`src/rtl/vga_timing_pkg.sv`:
```
`default_nettype none
// ============================================================================
// Module      : vga_timing_pkg
// Description : Shared constants and types for the 640x480@60 Hz VGA timing
//               generator: default porch/sync/visible widths, derived line
//               and frame totals, coordinate width and color bit indices.
// Revision    : 1.0 - initial release
// ============================================================================
package vga_timing_pkg;

    // Coordinate counters are unsigned 12-bit, so totals are limited to 4096.
    localparam int c_coord_w   = 12;

    // Default 640x480@60 Hz timing, in pixels (horizontal) and lines (vertical)
    localparam int c_h_visible = 640;
    localparam int c_h_front   = 16;
    localparam int c_h_sync    = 96;
    localparam int c_h_back    = 48;
    localparam int c_v_visible = 480;
    localparam int c_v_front   = 10;
    localparam int c_v_sync    = 2;
    localparam int c_v_back    = 33;

    // Bit positions inside the 3-bit color word
    localparam int c_color_r   = 2;
    localparam int c_color_g   = 1;
    localparam int c_color_b   = 0;

    typedef logic [c_coord_w-1:0] coord_t;
    // One extra bit so that decode bounds equal to 4096 still compare correctly
    typedef logic [c_coord_w:0]   coord_ext_t;
    typedef logic [2:0]           color_t;

    // Length of one axis: visible + front porch + sync + back porch
    function automatic int axis_total(input int vis, input int fp, input int sw, input int bp);
        return vis + fp + sw + bp;
    endfunction

    localparam int c_h_total = axis_total(c_h_visible, c_h_front, c_h_sync, c_h_back);
    localparam int c_v_total = axis_total(c_v_visible, c_v_front, c_v_sync, c_v_back);

endpackage
`default_nettype wire

```
`src/rtl/vga_timing_generator_if.sv`:
```
`default_nettype none
// ============================================================================
// Module      : vga_timing_generator_if
// Description : Pixel coordinate bus between the timing generator (master)
//               and the image generator (slave).
//               x, y  : current raster position, driven by the master
//               color : 3-bit color for (x, y), returned combinationally by
//                       the slave (bit2=R, bit1=G, bit0=B)
// Revision    : 1.0 - initial release
// ============================================================================
interface vga_timing_generator_if;
    import vga_timing_pkg::*;

    coord_t x;
    coord_t y;
    color_t color;

    modport master (
        output x,
        output y,
        input  color
    );

    modport slave (
        input  x,
        input  y,
        output color
    );

endinterface
`default_nettype wire

```
`src/rtl/vga_axis_counter.sv`:
```
`default_nettype none
// ============================================================================
// Module      : vga_axis_counter
// Description : One raster axis counter (horizontal or vertical). Counts
//               0..TOTAL-1 while enabled and decodes the visible and sync
//               regions from the current count.
//   CLOCK_25  in   pixel clock
//   RESET     in   synchronous active-high reset, clears the count
//   en_i      in   advance the count on this edge
//   count_o   out  current count (the register itself)
//   wrap_o    out  enabled and at TOTAL-1: the count returns to 0 this edge
//   visible_o out  count < VISIBLE
//   sync_o    out  SYNC_START <= count < SYNC_START + SYNC_WIDTH
// Revision    : 1.0 - initial release
// ============================================================================
module vga_axis_counter
    import vga_timing_pkg::*;
#(
    parameter int TOTAL      = c_h_total,
    parameter int SYNC_START = c_h_visible + c_h_front,
    parameter int SYNC_WIDTH = c_h_sync,
    parameter int VISIBLE    = c_h_visible
) (
    input  logic   CLOCK_25,
    input  logic   RESET,
    input  logic   en_i,
    output coord_t count_o,
    output logic   wrap_o,
    output logic   visible_o,
    output logic   sync_o
);

    localparam coord_t     c_last       = coord_t'(TOTAL - 1);
    localparam coord_ext_t c_visible    = coord_ext_t'(VISIBLE);
    localparam coord_ext_t c_sync_start = coord_ext_t'(SYNC_START);
    localparam coord_ext_t c_sync_end   = coord_ext_t'(SYNC_START + SYNC_WIDTH);

    coord_t     count_q;
    coord_t     count_d;
    logic       w_wrap;
    coord_ext_t w_count_ext;

    assign w_wrap      = en_i && (count_q == c_last);
    assign w_count_ext = {1'b0, count_q};

    always_comb begin
        count_d = count_q;
        if (w_wrap) begin
            count_d = '0;
        end else if (en_i) begin
            count_d = count_q + coord_t'(1);
        end
    end

    always_ff @(posedge CLOCK_25) begin
        if (RESET) begin
            count_q <= '0;
        end else begin
            count_q <= count_d;
        end
    end

    assign count_o   = count_q;
    assign wrap_o    = w_wrap;
    assign visible_o = (w_count_ext < c_visible);
    assign sync_o    = (w_count_ext >= c_sync_start) && (w_count_ext < c_sync_end);

endmodule
`default_nettype wire

```
`src/rtl/vga_timing_generator.sv`:
```
`default_nettype none
// ============================================================================
// Module      : vga_timing_generator
// Description : 640x480@60 Hz VGA raster timing from the 25 MHz pixel clock.
//               Presents (x, y) to the image generator, registers its color
//               together with the sync decodes so RGB and sync arrive at the
//               connector aligned, and pulses frame_start for one cycle when
//               (0, 0) is presented after a frame wrap.
//   CLOCK_25    in   pixel clock
//   RESET       in   synchronous active-high reset
//   pix         bus  master side of the pixel coordinate bus (x, y, color)
//   VGA_HS/VS   out  active-low syncs, one cycle behind (x, y)
//   VGA_R/G/B   out  pixel color, one cycle behind (x, y), 0 in blanking
//   frame_start out  one-cycle pulse with the first (0, 0) of each frame
// Revision    : 1.0 - initial release
// ============================================================================
module vga_timing_generator
    import vga_timing_pkg::*;
#(
    parameter int H_VISIBLE = c_h_visible,
    parameter int H_FRONT   = c_h_front,
    parameter int H_SYNC    = c_h_sync,
    parameter int H_BACK    = c_h_back,
    parameter int V_VISIBLE = c_v_visible,
    parameter int V_FRONT   = c_v_front,
    parameter int V_SYNC    = c_v_sync,
    parameter int V_BACK    = c_v_back
) (
    input  logic                          CLOCK_25,
    input  logic                          RESET,
    vga_timing_generator_if.master        pix,
    output logic                          VGA_HS,
    output logic                          VGA_VS,
    output logic                          VGA_R,
    output logic                          VGA_G,
    output logic                          VGA_B,
    output logic                          frame_start
);

    localparam int H_TOTAL = axis_total(H_VISIBLE, H_FRONT, H_SYNC, H_BACK);
    localparam int V_TOTAL = axis_total(V_VISIBLE, V_FRONT, V_SYNC, V_BACK);

    coord_t w_h;
    coord_t w_v;
    logic   w_h_wrap;
    logic   w_v_wrap;
    logic   w_h_vis;
    logic   w_v_vis;
    logic   w_h_sync;
    logic   w_v_sync;

    vga_axis_counter #(
        .TOTAL      (H_TOTAL),
        .SYNC_START (H_VISIBLE + H_FRONT),
        .SYNC_WIDTH (H_SYNC),
        .VISIBLE    (H_VISIBLE)
    ) u_h_counter (
        .CLOCK_25  (CLOCK_25),
        .RESET     (RESET),
        .en_i      (1'b1),
        .count_o   (w_h),
        .wrap_o    (w_h_wrap),
        .visible_o (w_h_vis),
        .sync_o    (w_h_sync)
    );

    // The vertical axis steps once per line, on the horizontal wrap; its own
    // wrap therefore marks the last pixel of the frame.
    vga_axis_counter #(
        .TOTAL      (V_TOTAL),
        .SYNC_START (V_VISIBLE + V_FRONT),
        .SYNC_WIDTH (V_SYNC),
        .VISIBLE    (V_VISIBLE)
    ) u_v_counter (
        .CLOCK_25  (CLOCK_25),
        .RESET     (RESET),
        .en_i      (w_h_wrap),
        .count_o   (w_v),
        .wrap_o    (w_v_wrap),
        .visible_o (w_v_vis),
        .sync_o    (w_v_sync)
    );

    assign pix.x = w_h;
    assign pix.y = w_v;

    // Output stage: everything for pixel (h, v) is captured on the same edge,
    // so sync and color leave the chip together one cycle after (x, y).
    logic   vga_hs_q, vga_hs_d;
    logic   vga_vs_q, vga_vs_d;
    color_t rgb_q, rgb_d;
    logic   frame_start_q, frame_start_d;

    always_comb begin
        vga_hs_d      = ~w_h_sync;
        vga_vs_d      = ~w_v_sync;
        rgb_d         = (w_h_vis && w_v_vis) ? pix.color : '0;
        frame_start_d = w_v_wrap;
    end

    always_ff @(posedge CLOCK_25) begin
        if (RESET) begin
            vga_hs_q      <= 1'b1;
            vga_vs_q      <= 1'b1;
            rgb_q         <= '0;
            frame_start_q <= 1'b0;
        end else begin
            vga_hs_q      <= vga_hs_d;
            vga_vs_q      <= vga_vs_d;
            rgb_q         <= rgb_d;
            frame_start_q <= frame_start_d;
        end
    end

    assign VGA_HS      = vga_hs_q;
    assign VGA_VS      = vga_vs_q;
    assign VGA_R       = rgb_q[c_color_r];
    assign VGA_G       = rgb_q[c_color_g];
    assign VGA_B       = rgb_q[c_color_b];
    assign frame_start = frame_start_q;

endmodule
`default_nettype wire

```
`src/flat_wrapper.sv`:
```
// flat-port wrapper written by rule: the top's interface ports become plain ports
module vga_timing_generator_flat import vga_timing_pkg::*;
#(
    parameter int H_VISIBLE = c_h_visible,
    parameter int H_FRONT   = c_h_front,
    parameter int H_SYNC    = c_h_sync,
    parameter int H_BACK    = c_h_back,
    parameter int V_VISIBLE = c_v_visible,
    parameter int V_FRONT   = c_v_front,
    parameter int V_SYNC    = c_v_sync,
    parameter int V_BACK    = c_v_back
)
  (CLOCK_25, RESET, VGA_HS, VGA_VS, VGA_R, VGA_G, VGA_B, frame_start, pix_x, pix_y, pix_color);
  vga_timing_generator_if pix_i ();
  input  logic CLOCK_25;
  input  logic RESET;
  output logic VGA_HS;
  output logic VGA_VS;
  output logic VGA_R;
  output logic VGA_G;
  output logic VGA_B;
  output logic frame_start;
  output wire logic [$bits(pix_i.x)-1:0] pix_x;
  output wire logic [$bits(pix_i.y)-1:0] pix_y;
  input wire logic [$bits(pix_i.color)-1:0] pix_color;
  assign pix_x = pix_i.x;
  assign pix_y = pix_i.y;
  assign pix_i.color = pix_color;
  vga_timing_generator #(.H_VISIBLE(H_VISIBLE), .H_FRONT(H_FRONT), .H_SYNC(H_SYNC), .H_BACK(H_BACK), .V_VISIBLE(V_VISIBLE), .V_FRONT(V_FRONT), .V_SYNC(V_SYNC), .V_BACK(V_BACK)) u_core (.CLOCK_25(CLOCK_25), .RESET(RESET), .pix(pix_i), .VGA_HS(VGA_HS), .VGA_VS(VGA_VS), .VGA_R(VGA_R), .VGA_G(VGA_G), .VGA_B(VGA_B), .frame_start(frame_start));
endmodule
```
`config.mk`:
```
export PLATFORM = ihp-sg13g2
export DESIGN_NAME = vga_timing_generator_flat
export DESIGN_NICKNAME = d
export VERILOG_FILES = /design/src/rtl/vga_timing_pkg.sv /design/src/rtl/vga_timing_generator_if.sv /design/src/rtl/vga_axis_counter.sv /design/src/rtl/vga_timing_generator.sv /design/src/flat_wrapper.sv
export SDC_FILE = /design/constraint.sdc
export NUM_CORES = 1
export LEC_CHECK = 0
export ABC_AREA = 1
export BUFFER_PORTS_ARGS = -buffer_cell sg13g2_buf_2
export CAP_MARGIN = 20
export CORE_MARGIN = 20
export CORE_UTILIZATION = 50
export CTS_CLUSTER_DIAMETER = 200
export DETAILED_ROUTE_END_ITERATION = 16
export PLACE_DENSITY_LB_ADDON = 0.15
export SLEW_MARGIN = 20
export SYNTH_ARGS = -nofsm -noshare
export SYNTH_HDL_FRONTEND = slang
export SYNTH_SLANG_ARGS = --single-unit
```
`constraint.sdc`:
```
create_clock -name CLOCK_25 -period 2.6 [get_ports CLOCK_25]
set_input_delay 0.52 -clock CLOCK_25 [delete_from_list [all_inputs] [get_ports CLOCK_25]]
set_output_delay 0.52 -clock CLOCK_25 [all_outputs]
set_load 0.01 [all_outputs]
```
`ihp-sg13g2_excerpts/config.mk`:
```
# From ihp-sg13g2/config.mk (excerpt)
# A value set with ?= is a default, which the design's own settings replace.
export DONT_USE_CELLS += \
sg13g2_lgcp_1 \
sg13g2_sighold \
sg13g2_slgcp_1 \
sg13g2_dfrbp_2
export IO_PLACER_V ?= Metal2
export IO_PLACER_H ?= Metal3
export CORE_MARGIN ?= 17.5
export PLACE_DENSITY ?= 0.65
export MIN_ROUTING_LAYER    ?= Metal2
export MAX_ROUTING_LAYER    ?= Metal5
```
`ihp-sg13g2_excerpts/tech.lef`:
```
# From ihp-sg13g2/lef/sg13g2_tech.lef (excerpt)
LAYER Metal2
  TYPE ROUTING ;
  DIRECTION VERTICAL ;
  PITCH 0.48 ;
  WIDTH 0.20 ;
END Metal2
LAYER Metal3
  TYPE ROUTING ;
  DIRECTION HORIZONTAL ;
  PITCH 0.42 ;
  WIDTH 0.20 ;
END Metal3
LAYER Metal4
  TYPE ROUTING ;
  DIRECTION VERTICAL ;
  PITCH 0.48 ;
  WIDTH 0.20 ;
END Metal4
LAYER Metal5
  TYPE ROUTING ;
  DIRECTION HORIZONTAL ;
  PITCH 0.42 ;
  WIDTH 0.20 ;
END Metal5
# From ihp-sg13g2/lef/sg13g2_stdcell.lef (excerpt)
SITE CoreSite
  CLASS CORE ;
  SIZE 0.48 BY 3.78 ;
END CoreSite
```
`ihp-sg13g2_excerpts/setRC.tcl`:
```
# From ihp-sg13g2/setRC.tcl (excerpt)
# Resistance in kohm and capacitance in pF, per um of wire. Final timing uses extracted values instead.
set_layer_rc -layer Metal2 -resistance 2.53519E-03 -capacitance 1.69121E-04
set_layer_rc -layer Metal3 -resistance 1.54329E-03 -capacitance 1.82832E-04
set_layer_rc -layer Metal4 -resistance 6.31424E-04 -capacitance 1.66454E-04
set_layer_rc -layer Metal5 -resistance 6.84051E-04 -capacitance 8.57431E-05
set_wire_rc -signal -resistance 2.07259E-03 -capacitance 1.73072E-04
set_wire_rc -clock -resistance 2.48603E-03 -capacitance 1.44812E-04
```
`ihp-sg13g2_excerpts/cells.lib`:
```
/* Parts of the Liberty data used for synthesis and timing (excerpt, values as in the source).
   Cells: for some kinds of gate, the type with the most instances after synthesis (run 1). Some
   cells of the worst setup path after synthesis (run 1) are included. Some of that path's arcs have
   their delay table, in full. Everything else is left out. */
/* ihp-sg13g2/lib/sg13g2_stdcell_typ_1p20V_25C.lib */
library (sg13g2_stdcell_typ_1p20V_25C) {
  delay_model : table_lookup;
  capacitive_load_unit (1,pf);
  leakage_power_unit : "1pW";
  time_unit : "1ns";
  voltage_unit : "1V";
  nom_temperature : 25;
  nom_voltage : 1.2;
  operating_conditions (sg13g2_stdcell_typ_1p20V_25C) {
    process : 1;
    temperature : 25;
    voltage : 1.2;
  }
  lu_table_template (TIMING_DELAY_7x7ds1) {
    variable_1 : input_net_transition;
    variable_2 : total_output_net_capacitance;
  }
  cell (sg13g2_dfrbpq_1) {
    area : 48.9888;
    cell_leakage_power : 510.516;
    pin (Q) {
      direction : "output";
      function : "IQ";
      timing () {
        related_pin : "CLK";
        timing_sense : non_unate;
        timing_type : rising_edge;
        cell_rise (TIMING_DELAY_7x7ds1) {
          index_1 ("0.0186, 0.0966, 0.174, 0.3294, 0.6408, 1.263, 2.5074");
          index_2 ("0.001, 0.0234, 0.039, 0.0648, 0.108, 0.18, 0.3");
          values ( \
            "0.156312, 0.221556, 0.264872, 0.336742, 0.456284, 0.655461, 0.98727", \
            "0.193883, 0.259702, 0.303134, 0.374646, 0.494267, 0.693571, 1.02603", \
            "0.219552, 0.28525, 0.328671, 0.400172, 0.519756, 0.718981, 1.05283", \
            "0.258003, 0.323679, 0.367198, 0.438686, 0.558207, 0.75734, 1.0894", \
            "0.313349, 0.378983, 0.422406, 0.494019, 0.613563, 0.812697, 1.14462", \
            "0.389671, 0.455303, 0.498808, 0.570266, 0.689911, 0.889149, 1.22102", \
            "0.492522, 0.55849, 0.601935, 0.673454, 0.793027, 0.992345, 1.32417" \
          );
        }
      }
    }
    pin (CLK) {
      direction : "input";
      capacitance : 0.00276968;
      rise_capacitance : 0.00296935;
      fall_capacitance : 0.00253673;
    }
    pin (D) {
      direction : "input";
      capacitance : 0.00141962;
      rise_capacitance : 0.00140953;
      fall_capacitance : 0.00142972;
    }
    pin (RESET_B) {
      direction : "input";
      capacitance : 0.00508666;
      rise_capacitance : 0.00509659;
      fall_capacitance : 0.00507838;
    }
    ff (IQ,IQN) {
      clear : "RESET_B'";
      clocked_on : "CLK";
      next_state : "D";
    }
  }
  cell (sg13g2_inv_1) {
    area : 5.4432;
    cell_leakage_power : 63.0032;
    pin (Y) {
      direction : "output";
      function : "!(A)";
    }
    pin (A) {
      direction : "input";
      capacitance : 0.00286745;
      rise_capacitance : 0.0029192;
      fall_capacitance : 0.00281571;
    }
  }
  cell (sg13g2_nand2_1) {
    area : 7.2576;
    cell_leakage_power : 81.2456;
    pin (Y) {
      direction : "output";
      function : "!(A*B)";
      timing () {
        related_pin : "A";
        timing_sense : negative_unate;
        timing_type : combinational;
        cell_rise (TIMING_DELAY_7x7ds1) {
          index_1 ("0.0186, 0.0966, 0.174, 0.3294, 0.6408, 1.263, 2.5074");
          index_2 ("0.001, 0.0234, 0.039, 0.0648, 0.108, 0.18, 0.3");
          values ( \
            "0.022718, 0.0868603, 0.130096, 0.20142, 0.320847, 0.520133, 0.85146", \
            "0.0437056, 0.129513, 0.174291, 0.246105, 0.365471, 0.565524, 0.89649", \
            "0.0541793, 0.163308, 0.213434, 0.287968, 0.407899, 0.606988, 0.938816", \
            "0.0673349, 0.215685, 0.278617, 0.36541, 0.493274, 0.695091, 1.0268", \
            "0.0822709, 0.29173, 0.37664, 0.49014, 0.644312, 0.865312, 1.20561", \
            "0.0964593, 0.388683, 0.511224, 0.665425, 0.871485, 1.1448, 1.53076", \
            "0.10454, 0.507495, 0.681373, 0.905076, 1.19194, 1.56387, 2.05647" \
          );
        }
      }
    }
    pin (A) {
      direction : "input";
      capacitance : 0.00288593;
      rise_capacitance : 0.00292764;
      fall_capacitance : 0.00284422;
    }
    pin (B) {
      direction : "input";
      capacitance : 0.00297812;
      rise_capacitance : 0.00309603;
      fall_capacitance : 0.0028602;
    }
  }
  cell (sg13g2_nor2_1) {
    area : 7.2576;
    cell_leakage_power : 82.9235;
    pin (Y) {
      direction : "output";
      function : "!(A+B)";
    }
    pin (A) {
      direction : "input";
      capacitance : 0.00304068;
      rise_capacitance : 0.00301218;
      fall_capacitance : 0.00306918;
    }
    pin (B) {
      direction : "input";
      capacitance : 0.00291906;
      rise_capacitance : 0.00299277;
      fall_capacitance : 0.00284534;
    }
  }
  cell (sg13g2_nor2b_1) {
    area : 9.072;
    pin (Y) {
      direction : "output";
      function : "!(A+!B_N)";
      timing () {
        related_pin : "B_N";
        timing_sense : positive_unate;
        timing_type : combinational;
        cell_rise (TIMING_DELAY_7x7ds1) {
          index_1 ("0.0186, 0.0966, 0.174, 0.3294, 0.6408, 1.263, 2.5074");
          index_2 ("0.001, 0.0234, 0.039, 0.0648, 0.108, 0.18, 0.3");
          values ( \
            "0.0718906, 0.203199, 0.292994, 0.441362, 0.689935, 1.10338, 1.79305", \
            "0.105429, 0.236985, 0.327056, 0.475574, 0.724119, 1.13847, 1.82787", \
            "0.126989, 0.258726, 0.348764, 0.49739, 0.746092, 1.15988, 1.85035", \
            "0.15766, 0.290193, 0.380441, 0.529099, 0.777586, 1.19165, 1.88131", \
            "0.199678, 0.335331, 0.425212, 0.574097, 0.822785, 1.23694, 1.92687", \
            "0.257633, 0.399417, 0.489182, 0.638048, 0.887326, 1.3009, 1.99071", \
            "0.33249, 0.488753, 0.578974, 0.728364, 0.977157, 1.39116, 2.08124" \
          );
        }
      }
    }
    pin (A) {
      direction : "input";
      capacitance : 0.00292348;
      rise_capacitance : 0.00299738;
      fall_capacitance : 0.00284958;
    }
    pin (B_N) {
      direction : "input";
      capacitance : 0.00226593;
      rise_capacitance : 0.00229613;
      fall_capacitance : 0.00223574;
    }
  }
}
```
# Use of the excerpt's cells after synthesis (run 1)
# synth_cell_usage
cell,n,total_area_um2
nor2_1,37,268.5
dfrbpq_1,30,1469.7
nand2_1,23,166.9
inv_1,19,103.4
nor2b_1,9,81.6
other types (17),55,555.2
total,173,2645.4

# Slew, load and delay along the worst setup path after synthesis (run 1)
# OpenSTA, ideal clock, no wires.
# synth_path_start
kind,reg-to-reg
launch_clock_arrival_ns,0.0000
# synth_arcs
cell,arc,edge_in_out,input_slew_ns,load_pF,arc_delay_ns
dfrbpq_1,CLK -> Q,rise -> rise,0.0000,0.0220,0.2083
nand2_2,B -> Y,rise -> fall,0.0976,0.0083,0.0756
nor2b_2,A -> Y,fall -> rise,0.0486,0.0089,0.0630
nand3_1,A -> Y,rise -> fall,0.0594,0.0140,0.1396
nor2_2,B -> Y,fall -> rise,0.1405,0.0204,0.1371
buf_8,A -> X,rise -> rise,0.1183,0.0317,0.1129
nand3_1,A -> Y,rise -> fall,0.0336,0.0057,0.0779
nand2_1,A -> Y,fall -> rise,0.0837,0.0023,0.0450
nor2b_1,B_N -> Y,rise -> rise,0.0336,0.0014,0.0807
# synth_capture
arrival_time_ns,0.9401
required_ns,2.4792
setup_slack_ns,1.5391

==> results.toml, run 1 <==
[cells_and_area]
postLayoutCoreUtil = 0.667
layout-drive-gt1-share = 0.190
insertedDiodeCount = 0
syn2layout_area_growth_pct = 24.3
final_cells = 247
nets = 252

[logic_synthesis]
dominantRegCellSynth = "dfrbpq_1"
yosysSeqAreaShare = 0.556
yosysUniqueCellTypes = 22
yosysTopAreaCell = "dfrbpq_1"
yosysWarnings = 1
synthTopCellsByArea = "dfrbpq_1 (56%), nor2_1 (10%), nand2_1 (6.3%)"
synthTopCellsByCount = "nor2_1 (37), dfrbpq_1 (30), nand2_1 (23)"
synthCells = 173
synth.most_common_cell = "nor2_1"
synth_top_area_share = 0.556
synthesis.area_um2 = 2650
syn_area_per_cell_um2 = 15.3
synth_seq_cells = 30

[floorplanning]
initial_utilization = 0.536
dieArea_um2 = 12700
nWellTaps = 0
die_width_um = 113
dieHeight_um = 113
row_count = 18
core_area_um2 = 4930
ioPinCount = 35

[timing]
hold_violations = 0
rsz0062_at_grt = "no"
slew_violations = 0
min_period_over_period = 0.558
maxSlewHeadroom = 0.901
max_freq_mhz = 690
setup_viol = 0
drv_fanout = 0
finalCriticalPeriod_ns = 1.45
setup_tns_ns = 0
worstMarginPinSlew_ns = 0.249
finalClockSkew_ns = 0.00631

[power_and_ir_drop]
leakagePower_nw = 115
vdd_drop_max_mv = 2.92
power-per-cell-area_nw_per_um2 = 269
sw_frac_of_total = 0.139
power.switching_w = 0.000123
p_clk_frac = 0.264
intPower_w = 0.000762
p_comb_frac = 0.027
share_seq_of_total_power = 0.709

[critical_path]
r2r_slack_ns = 1.15
endpoint_kind = "register"
critical_path_class = "register to register"
path_max_fanout = 8
crit_top_cell = "nor2_1"
slowest_stage = "dfrbpq_1"
cp_slowest_stage_delay_ns = 0.22
crit_required_ns = 2.68
arrival_ns = 1.54
cp-start-kind = "register"
path_cells = "nand2_2 -> nor2b_2 -> nand3_1 -> nor2_2 -> buf_1 -> inv_1 -> nor2_1 -> nor2_1 -> nor3_1"

[cts]
clkTransAtPathRegs_ns = 0.04
cts_buffers = 9
cts-resized-gates = 0
clock_latency_ns = 0.22
htree_levels = 3
cts_hold_buf = 0
cts_setup_buffers = 0
cts_tree = "built"
cts_sinks = 30
clk_path_buf_depth = 2
root_buffer = "buf_4"

[detailed_routing]
ant_nets = 0
drcViolationCount = 0
routed_via_density = 5.22
drt-initial-drc-count = 70
drt-pass1-iter-count = 4
vias = 1290
wl_um = 4900
wire_per_inst_um = 19.8

[global_routing]
grt_pass1_vias = 1306
grt_first_pass_wirelength_um = 7610
antenna_found_initial = 0
gr-total-overflow = 0
grt_util_all_layers = 0.0571
grt_max_degree = 9

[place]
io_buffers = 34
hpwl_um = 3900
dp.cells = 236
gp_congestion = 0.495

[status]
status = "finished, final reports clean"

[hold_path]
hold_class = "register to register"

[run]
maxCapViolCount = 0
-- sequential cells by signal (all words and copies together), names as in the netlist --
name	flops
u_core.u_v_counter.count_o	12
u_core.VGA_HS	1
u_core.u_h_counter.count_o	12
u_core.VGA_VS	1
u_core.rgb_q	3
u_core.frame_start	1
-- cells by family (layout without fill, tap and decap cells) --
kind of cell | count (synthesis) | in the layout | synth area share
compound gates | 7 | 7 | 0.0240
xor+xnor | 3 | 3 | 0.0165
buf+inv | 21 | 66 | 0.0508
flops | 30 | 30 | 0.556
other cells | 1 | 30 | 0.00274
simple gates | 111 | 111 | 0.350
-- area by class of cell --
cell class              count  area, um2
clock buffers               9        131
repair buffers             35        316
inverters                  20        111
flip-flops and latches     30       1470
clock inverters             2       10.9
tie cells                  30        218
fillers                   264       1640
multi-input cells         121       1030
-- metal layers --
metal / GRT usage / vias up / routed length, um
Metal1: - / 696 / -
Metal2: 0.151 / 564 / 2740
Metal3: 0.0842 / 30 / 2020
Metal4: 0.00231 / 0 / 139
Metal5: 0 / - / 0
-- power groups by stage --
stage	sequential, W	combinational (W)	clock [W]
2_1_floorplan	0.000635	0.0000122	0
3_3_place_gp	0.000633	0.0000225	0
3_5_place_dp	0.000634	0.0000231	0
4_1_cts	0.000627	0.0000231	0.000241
5_1_grt	0.000627	0.0000270	0.000262
6_report	0.000627	0.0000237	0.000234
-- path summary, 6_finish.rpt --
kind | startpoint | end | cells past startpoint
worst max-delay path | u_core.u_h_counter.count_o[0] | u_core.u_v_counter.count_o[5] | 9
worst min-delay path | u_core.u_h_counter.count_o[0] | u_core.u_h_counter.count_o[0] | 1
worst max register to register | u_core.u_h_counter.count_o[0] | u_core.u_v_counter.count_o[5] | 9
worst min register to register | u_core.u_h_counter.count_o[0] | u_core.u_h_counter.count_o[0] | 1
-- through the flow --
step,area (um2),worst slack [ns],power [W],hold WS [ns]
6_report,3290,1.15,0.000885,0.310
5_1_grt,3290,1.02,0.000916,0.318
2_1_floorplan,2860,1.54,0.000647,0.300
3_5_place_dp,3150,1.19,0.000657,0.299
3_3_place_gp,3150,1.32,0.000656,0.281
4_1_cts,3290,1.17,0.000892,0.309
-- cell usage in the layout, fill, tap and decap left out, drive strengths merged --
| cell type | instances |
|---|---|
| dfrbpq | 30 |
| inv | 22 |
| nand2b | 8 |
| buf | 44 |
| nor2b | 10 |
| nor2 | 38 |
| a21oi | 6 |
| nand3b | 2 |
| and3 | 1 |
| tiehi | 30 |
| nand2 | 24 |
| nor3 | 16 |
| xnor2 | 2 |
| nor4 | 1 |
| o21ai | 1 |
| nand4 | 5 |
| xor2 | 1 |
| nand3 | 6 |
-- worst max-delay path: cells and delay by family (launching register included) --
family / cells / cell delay (ns)
buffers and inverters: 2 / 0.31
flip-flops: 1 / 0.22
AND/OR/NAND/NOR: 7 / 0.77
(Power assumes the default switching activity.)
==> run 2: changes to the inputs <==
--- a/config.mk
+++ b/config.mk
@@ -5,11 +5,11 @@
 export SDC_FILE = /design/constraint.sdc
 export NUM_CORES = 1
 export LEC_CHECK = 0
-export ABC_AREA = 1
+export ABC_AREA = 0
 export BUFFER_PORTS_ARGS = -buffer_cell sg13g2_buf_2
 export CAP_MARGIN = 20
 export CORE_MARGIN = 20
-export CORE_UTILIZATION = 50
+export CORE_UTILIZATION = 49
 export CTS_CLUSTER_DIAMETER = 200
 export DETAILED_ROUTE_END_ITERATION = 16
 export PLACE_DENSITY_LB_ADDON = 0.15
==> constraint.sdc (replaced) <==
create_clock -name CLOCK_25 -period 1.3 [get_ports CLOCK_25]
set_input_delay 0.26 -clock CLOCK_25 [delete_from_list [all_inputs] [get_ports CLOCK_25]]
set_output_delay 0.26 -clock CLOCK_25 [all_outputs]
set_load 0.01 [all_outputs]
==> run 2 against run 1 <==
- cell area grew 4.9%
- setup slack got worse by 1.1 ns
- non-clock buffer count increased by 14
- synthesized cell count decreased by 10%
- core utilization fell by 2.2 points
- combinational power rose by 97%
- via count grew 0.78%
- critical path depth is 3 lower
- sequential share of layout area decreased by 2.0 points
- clock power up 100%
- critical endpoint is now u_core.u_v_counter.count_o[9]
==> results.toml, run 2 <==
[status]
status = "finished, final reports clean"

[cts]
cts_sinks = 30
clk_path_buf_depth = 2
clock_latency_ns = 0.22
htree_levels = 3
cts_buffers = 9
root_buffer = "buf_4"
clkTransAtPathRegs_ns = 0.04
cts_tree = "built"

[timing]
rsz0062_at_grt = "no"
setup_ws_ns = 0.0645
maxSlewHeadroom = 0.893
finalClockSkew_ns = 0.00434
hold_violations = 0
max_freq_mhz = 809
slew_violations = 0
setup_viol = 0
finalCriticalPeriod_ns = 1.24
min_period_over_period = 0.950
setup_tns_ns = 0
worstMarginPinSlew_ns = 0.267
drv_fanout = 0

[place]
place_ws_ns = 0.0441
gp_congestion = 0.475
io_buffers = 34
hpwl_um = 3980

[critical_path]
cp_num_buf_inv = 1
path_max_fanout = 8
crit_required_ns = 1.40
critical_path_class = "register to register"
arrival_ns = 1.33
endpoint_kind = "register"
cp-start-kind = "register"
path_delay_family = "simple AND/OR/NAND/NOR gates"
path_cells = "and4_2 -> nand2_2 -> buf_4 -> nor4_1 -> xnor2_1 -> nor2_2"
cp_slowest_stage_delay_ns = 0.23
slowest_stage = "and4_2"

[global_routing]
top_usage_layer = "Metal2"
use_metal2 = 0.143
metal4_usage = 0.00187
grtUsagemetal3 = 0.0894
grt_util_all_layers = 0.0568
grt_pass1_vias = 1310
grt_first_pass_wirelength_um = 7930
grt_max_degree = 9
gr-total-overflow = 0
antenna_found_initial = 0

[detailed_routing]
drt-pass1-iter-count = 4
drt-initial-drc-count = 48
routed_via_density = 5.49
drcViolationCount = 0
wl_um = 5090
wire_per_inst_um = 21.5
vias = 1300
ant_nets = 0

[logic_synthesis]
dominantRegCellSynth = "dfrbpq_1"
syn_area_per_cell_um2 = 17.6
synth_seq_cells = 30
synth_top_area_share = 0.537
synthTopCellsByCount = "dfrbpq_1 (30), nor2_1 (14), nor3_1 (12), xnor2_1 (12)"
yosysWarnings = 1
synthTopCellsByArea = "dfrbpq_1 (54%), xnor2_1 (6.4%), nor3_1 (4.0%)"
yosysSeqAreaShare = 0.537
yosysUniqueCellTypes = 28
synth.most_common_cell = "dfrbpq_1"
yosysTopAreaCell = "dfrbpq_1"
synthCells = 155
synthesis.area_um2 = 2730

[cells_and_area]
insertedDiodeCount = 0
layout_common_cells = "buf_2 (35), tiehi (30), dfrbpq_1 (28), buf_1 (13)"
postLayoutCoreUtil = 0.646
nFillCells = 273
syn2layout_area_growth_pct = 26.1
final-seq-area_um2 = 1470
layout-drive-gt1-share = 0.241
nets = 242
layout_commonest_cell = "buf_2"
multi_input_area_um2 = 1150

[floorplanning]
row_count = 19
dieArea_um2 = 13200
core_area_um2 = 5340
initial_utilization = 0.512
nWellTaps = 0
dieHeight_um = 115
die_width_um = 115
ioPinCount = 35

[hold_path]
hold_class = "input pin to register"

[power_and_ir_drop]
leakagePower_nw = 134
vdd_drop_max_mv = 3.63
power-per-cell-area_nw_per_um2 = 516

[run]
maxCapViolCount = 0
-- run 2: metal layers --
| metal | vias up | routed length, um |
|---|---|---|
| Metal1 | 688 | - |
| Metal2 | 585 | 2730 |
| Metal3 | 27 | 2230 |
| Metal4 | 0 | 128 |
| Metal5 | - | 0 |
-- run 2: cell families (layout without fill, tap and decap cells) --
| family | count (synthesis) | count (layout) | share of synthesized area |
|---|---|---|---|
| xor gates and xnor gates | 17 | 17 | 0.0902 |
| and+or+nand+nor | 80 | 80 | 0.281 |
| other | 1 | 30 | 0.00265 |
| DFF | 30 | 30 | 0.537 |
| AOI/OAI and AO/OA | 12 | 12 | 0.0398 |
| buffers and inverters | 15 | 68 | 0.0484 |
-- run 2: area by class of cell --
type	instances	area share
sequential	30	0.427
multi-input combinational	109	0.332
timing repair buffer	49	0.124
tie	30	0.0631
clock buffer	9	0.0379
inverter	8	0.0126
clock inverter	2	0.00316
-- run 2: power by group --
| group | internal (W) | switching [W] |
|---|---|---|
| sequential | 0.00125 | 0.00000641 |
| clock | 0.000257 | 0.000218 |
| combinational | 0.0000175 | 0.0000292 |
-- run 2: stage by stage --
step / cells / instance area [um2] / hold slack [ns] / power (W)
CTS: 237 / 3420 / 0.182 / 0.00179
global route: 237 / 3450 / 0.160 / 0.00184
floorplan: 184 / 2940 / 0.326 / 0.00130
finish: 237 / 3450 / 0.186 / 0.00178
global placement: 226 / 3280 / 0.318 / 0.00132
detailed placement: 226 / 3280 / 0.322 / 0.00132
-- run 2: final timing paths --
kind | depth (start not counted) | slack (ns) | end | start
setup / recovery | 6 | 0.06 | u_core.u_v_counter.count_o[9] | u_core.u_h_counter.count_o[2]
hold / removal | 2 | 0.19 | u_core.rgb_q[2] | pix_color[2]
setup reg to reg | 6 | 0.06 | u_core.u_v_counter.count_o[9] | u_core.u_h_counter.count_o[2]
hold reg to reg | 1 | 0.30 | u_core.u_h_counter.count_o[0] | u_core.u_h_counter.count_o[0]
-- run 2: worst reg2reg max path, delay by kind of cell, from the launching register on --
| family | cells | stage delay, ns |
|---|---|---|
| XOR/XNOR | 1 | 0.14 |
| buffers and inverters | 1 | 0.13 |
| flip-flops | 1 | 0.22 |
| AND/OR/NAND/NOR | 4 | 0.62 |
-- run 2: timing repair --
| item | CTS | global route |
|---|---|---|
| hold buffers | 0 | 0 |
| setup buffers | 0 | 0 |
| endpoints found under the setup margin | 0 | 5 |
| resized for setup | 0 | 6 |
==> run 3: changes to the inputs <==
--- a/config.mk
+++ b/config.mk
@@ -13,6 +13,7 @@
 export CTS_CLUSTER_DIAMETER = 200
 export DETAILED_ROUTE_END_ITERATION = 16
 export PLACE_DENSITY_LB_ADDON = 0.15
+export SETUP_SLACK_MARGIN = 0.5
 export SLEW_MARGIN = 20
 export SYNTH_ARGS = -nofsm -noshare
 export SYNTH_HDL_FRONTEND = slang
==> constraint.sdc (replaced) <==
create_clock -name CLOCK_25 -period 1.1 [get_ports CLOCK_25]
set_input_delay 0.22 -clock CLOCK_25 [delete_from_list [all_inputs] [get_ports CLOCK_25]]
set_output_delay 0.22 -clock CLOCK_25 [all_outputs]
set_load 0.01 [all_outputs]
==> run 3 against run 2 <==
- the run now ends with negative setup slack unresolved
- die area unchanged
- non-clock buffer count rose by 61
- clock skew increased by 0.0063 ns
- sequential power rose by 18%
- core utilization is 29 points higher
- wire length increased by 100%
- combinational power up 120%
- highest routed layer is now Metal5
- critical path depth down 1
- cell count rose by 27%
- clock-buffer cell count up 4
- largest cell class is now buffers
- setup slack worse by 0.30 ns
==> results.toml, run 3 (same netlist as run 2, synthesis figures left out) <==
[timing]
max_freq_mhz = 747
finalCriticalPeriod_ns = 1.34
slew_violations = 0
setup_ws_ns = -0.239
maxSlewHeadroom = 0.860
drv_fanout = 0
finalClockSkew_ns = 0.0107
fin_hold_ws_ns = 0.160
hold_violations = 0
worstMarginPinSlew_ns = 0.351
rsz0062_at_grt = "yes"
setup_viol = 21
min_period_over_period = 1.22

[place]
gp_congestion = 0.476
place_area_um2 = 3470
hpwl_um = 4130
place_ws_ns = -0.0138
io_buffers = 34

[global_routing]
grt_pass1_vias = 1566
grt_first_pass_wirelength_um = 10100
grt_max_degree = 9
antenna_found_initial = 0
gr-total-overflow = 0
grt_util_all_layers = 0.0734

[detailed_routing]
wire_per_inst_um = 34.1
drcViolationCount = 0
wl_metal2_um = 5180
routed_via_density = 6.34
ant_nets = 0
routed-wl-metal3_um = 3620
vias = 1915
wl_metal4_um = 1480
drt-pass1-iter-count = 4
wl_um = 10300
drt-initial-drc-count = 247

[floorplanning]
die_width_um = 115
ioPinCount = 35
dieArea_um2 = 13200
nWellTaps = 0
dieHeight_um = 115
core_area_um2 = 5340
row_count = 19
initial_utilization = 0.512

[hold_path]
hold_class = "input pin to register"

[power_and_ir_drop]
power-per-cell-area_nw_per_um2 = 451
vdd_drop_max_mv = 8.88
leakagePower_nw = 89.7
total_power_w = 0.00226

[cells_and_area]
layout_common_cells = "buf_8 (42), buf_1 (41), tiehi (30), dfrbpq_2 (24), buf_2 (22)"
layout_commonest_cell = "buf_8"
layout-drive-gt1-share = 0.460
insertedDiodeCount = 0
syn2layout_area_growth_pct = 83.6
stdcell_area_um2 = 5020
nets = 303

[critical_path]
cp-start-kind = "register"
path_max_fanout = 4
endpoint_kind = "register"
critical_path_class = "register to register"
crit_required_ns = 1.19
arrival_ns = 1.43

[cts]
root_buffer = "buf_4"
cts_tree = "built"
cts_buffers = 9
cts_hold_buf = 0
clkTransAtPathRegs_ns = 0.04
cts_sinks = 30
clock_latency_ns = 0.22
clk_path_buf_depth = 2
htree_levels = 3

[status]
status = "complete, but fails checks"
violations = "negative setup slack"

[run]
maxCapViolCount = 0
run 3: cell count changes in the layout (fill, tap and decap cells not counted), moves of 13 or more:
cell,before,now
buf_1,13,41
buf_2,35,22
buf_8,0,42
dfrbpq_1,28,6
dfrbpq_2,2,24
run 3: layout make-up:
type | instances | area, um2
multi-input cells | 109 | 1300
clock buffers | 13 | 160
repair buffers | 110 | 1770
tie cells | 30 | 218
inverters | 8 | 43.5
fillers | 110 | 323
clock inverters | 2 | 10.9
flip-flops and latches | 30 | 1510
run 3: worst paths after layout:
check | startpoint | slack (ns) | cells after the start | end
setup / recovery | u_core.u_v_counter.count_o[8] | -0.24 | 5 | u_core.u_v_counter.count_o[11]
hold / removal | pix_color[2] | 0.16 | 2 | u_core.rgb_q[2]
setup reg to reg | u_core.u_v_counter.count_o[8] | -0.24 | 5 | u_core.u_v_counter.count_o[11]
hold reg to reg | u_core.u_h_counter.count_o[0] | 0.36 | 2 | u_core.u_h_counter.count_o[0]
run 3: metal layers:
| metal | global-route usage | share of wire |
|---|---|---|
| Metal5 | 0 | 0.00087 |
| Metal4 | 0 | 0.14 |
| Metal3 | 0.106 | 0.35 |
| Metal2 | 0.199 | 0.50 |
run 3: where the power goes:
part           total [W]  switching, W  internal [W]
Combinational   0.000105     0.0000593     0.0000460
Sequential       0.00149    0.00000617       0.00148
Clock           0.000667      0.000321      0.000346
Total            0.00226      0.000387       0.00188
run 3: critical path, stage by stage, from the launching register on:
cell and delay, ns:
dfrbpq_2 0.21, nand2b_1 0.09, nor4_1 0.29, nand3_1 0.24, o21ai_1 0.27, nor2_1 0.11
run 3: timing repair:
action / 4_1_cts / 5_1_grt
setup buffers: 29 / 24
gates resized for setup: 70 / 44
setup endpoints to repair: 60 / 60
pin swaps: 28 / 34
run 3: through the flow:
stage / cells / utilization / setup TNS (ns)
after global placement: 234 / 0.649 / 0
after global routing: 302 / 0.940 / -2.37
final: 302 / 0.940 / -1.46
after CTS: 278 / 0.819 / 0
after detailed placement: 234 / 0.649 / -0.0244
after floorplan: 184 / - / 0
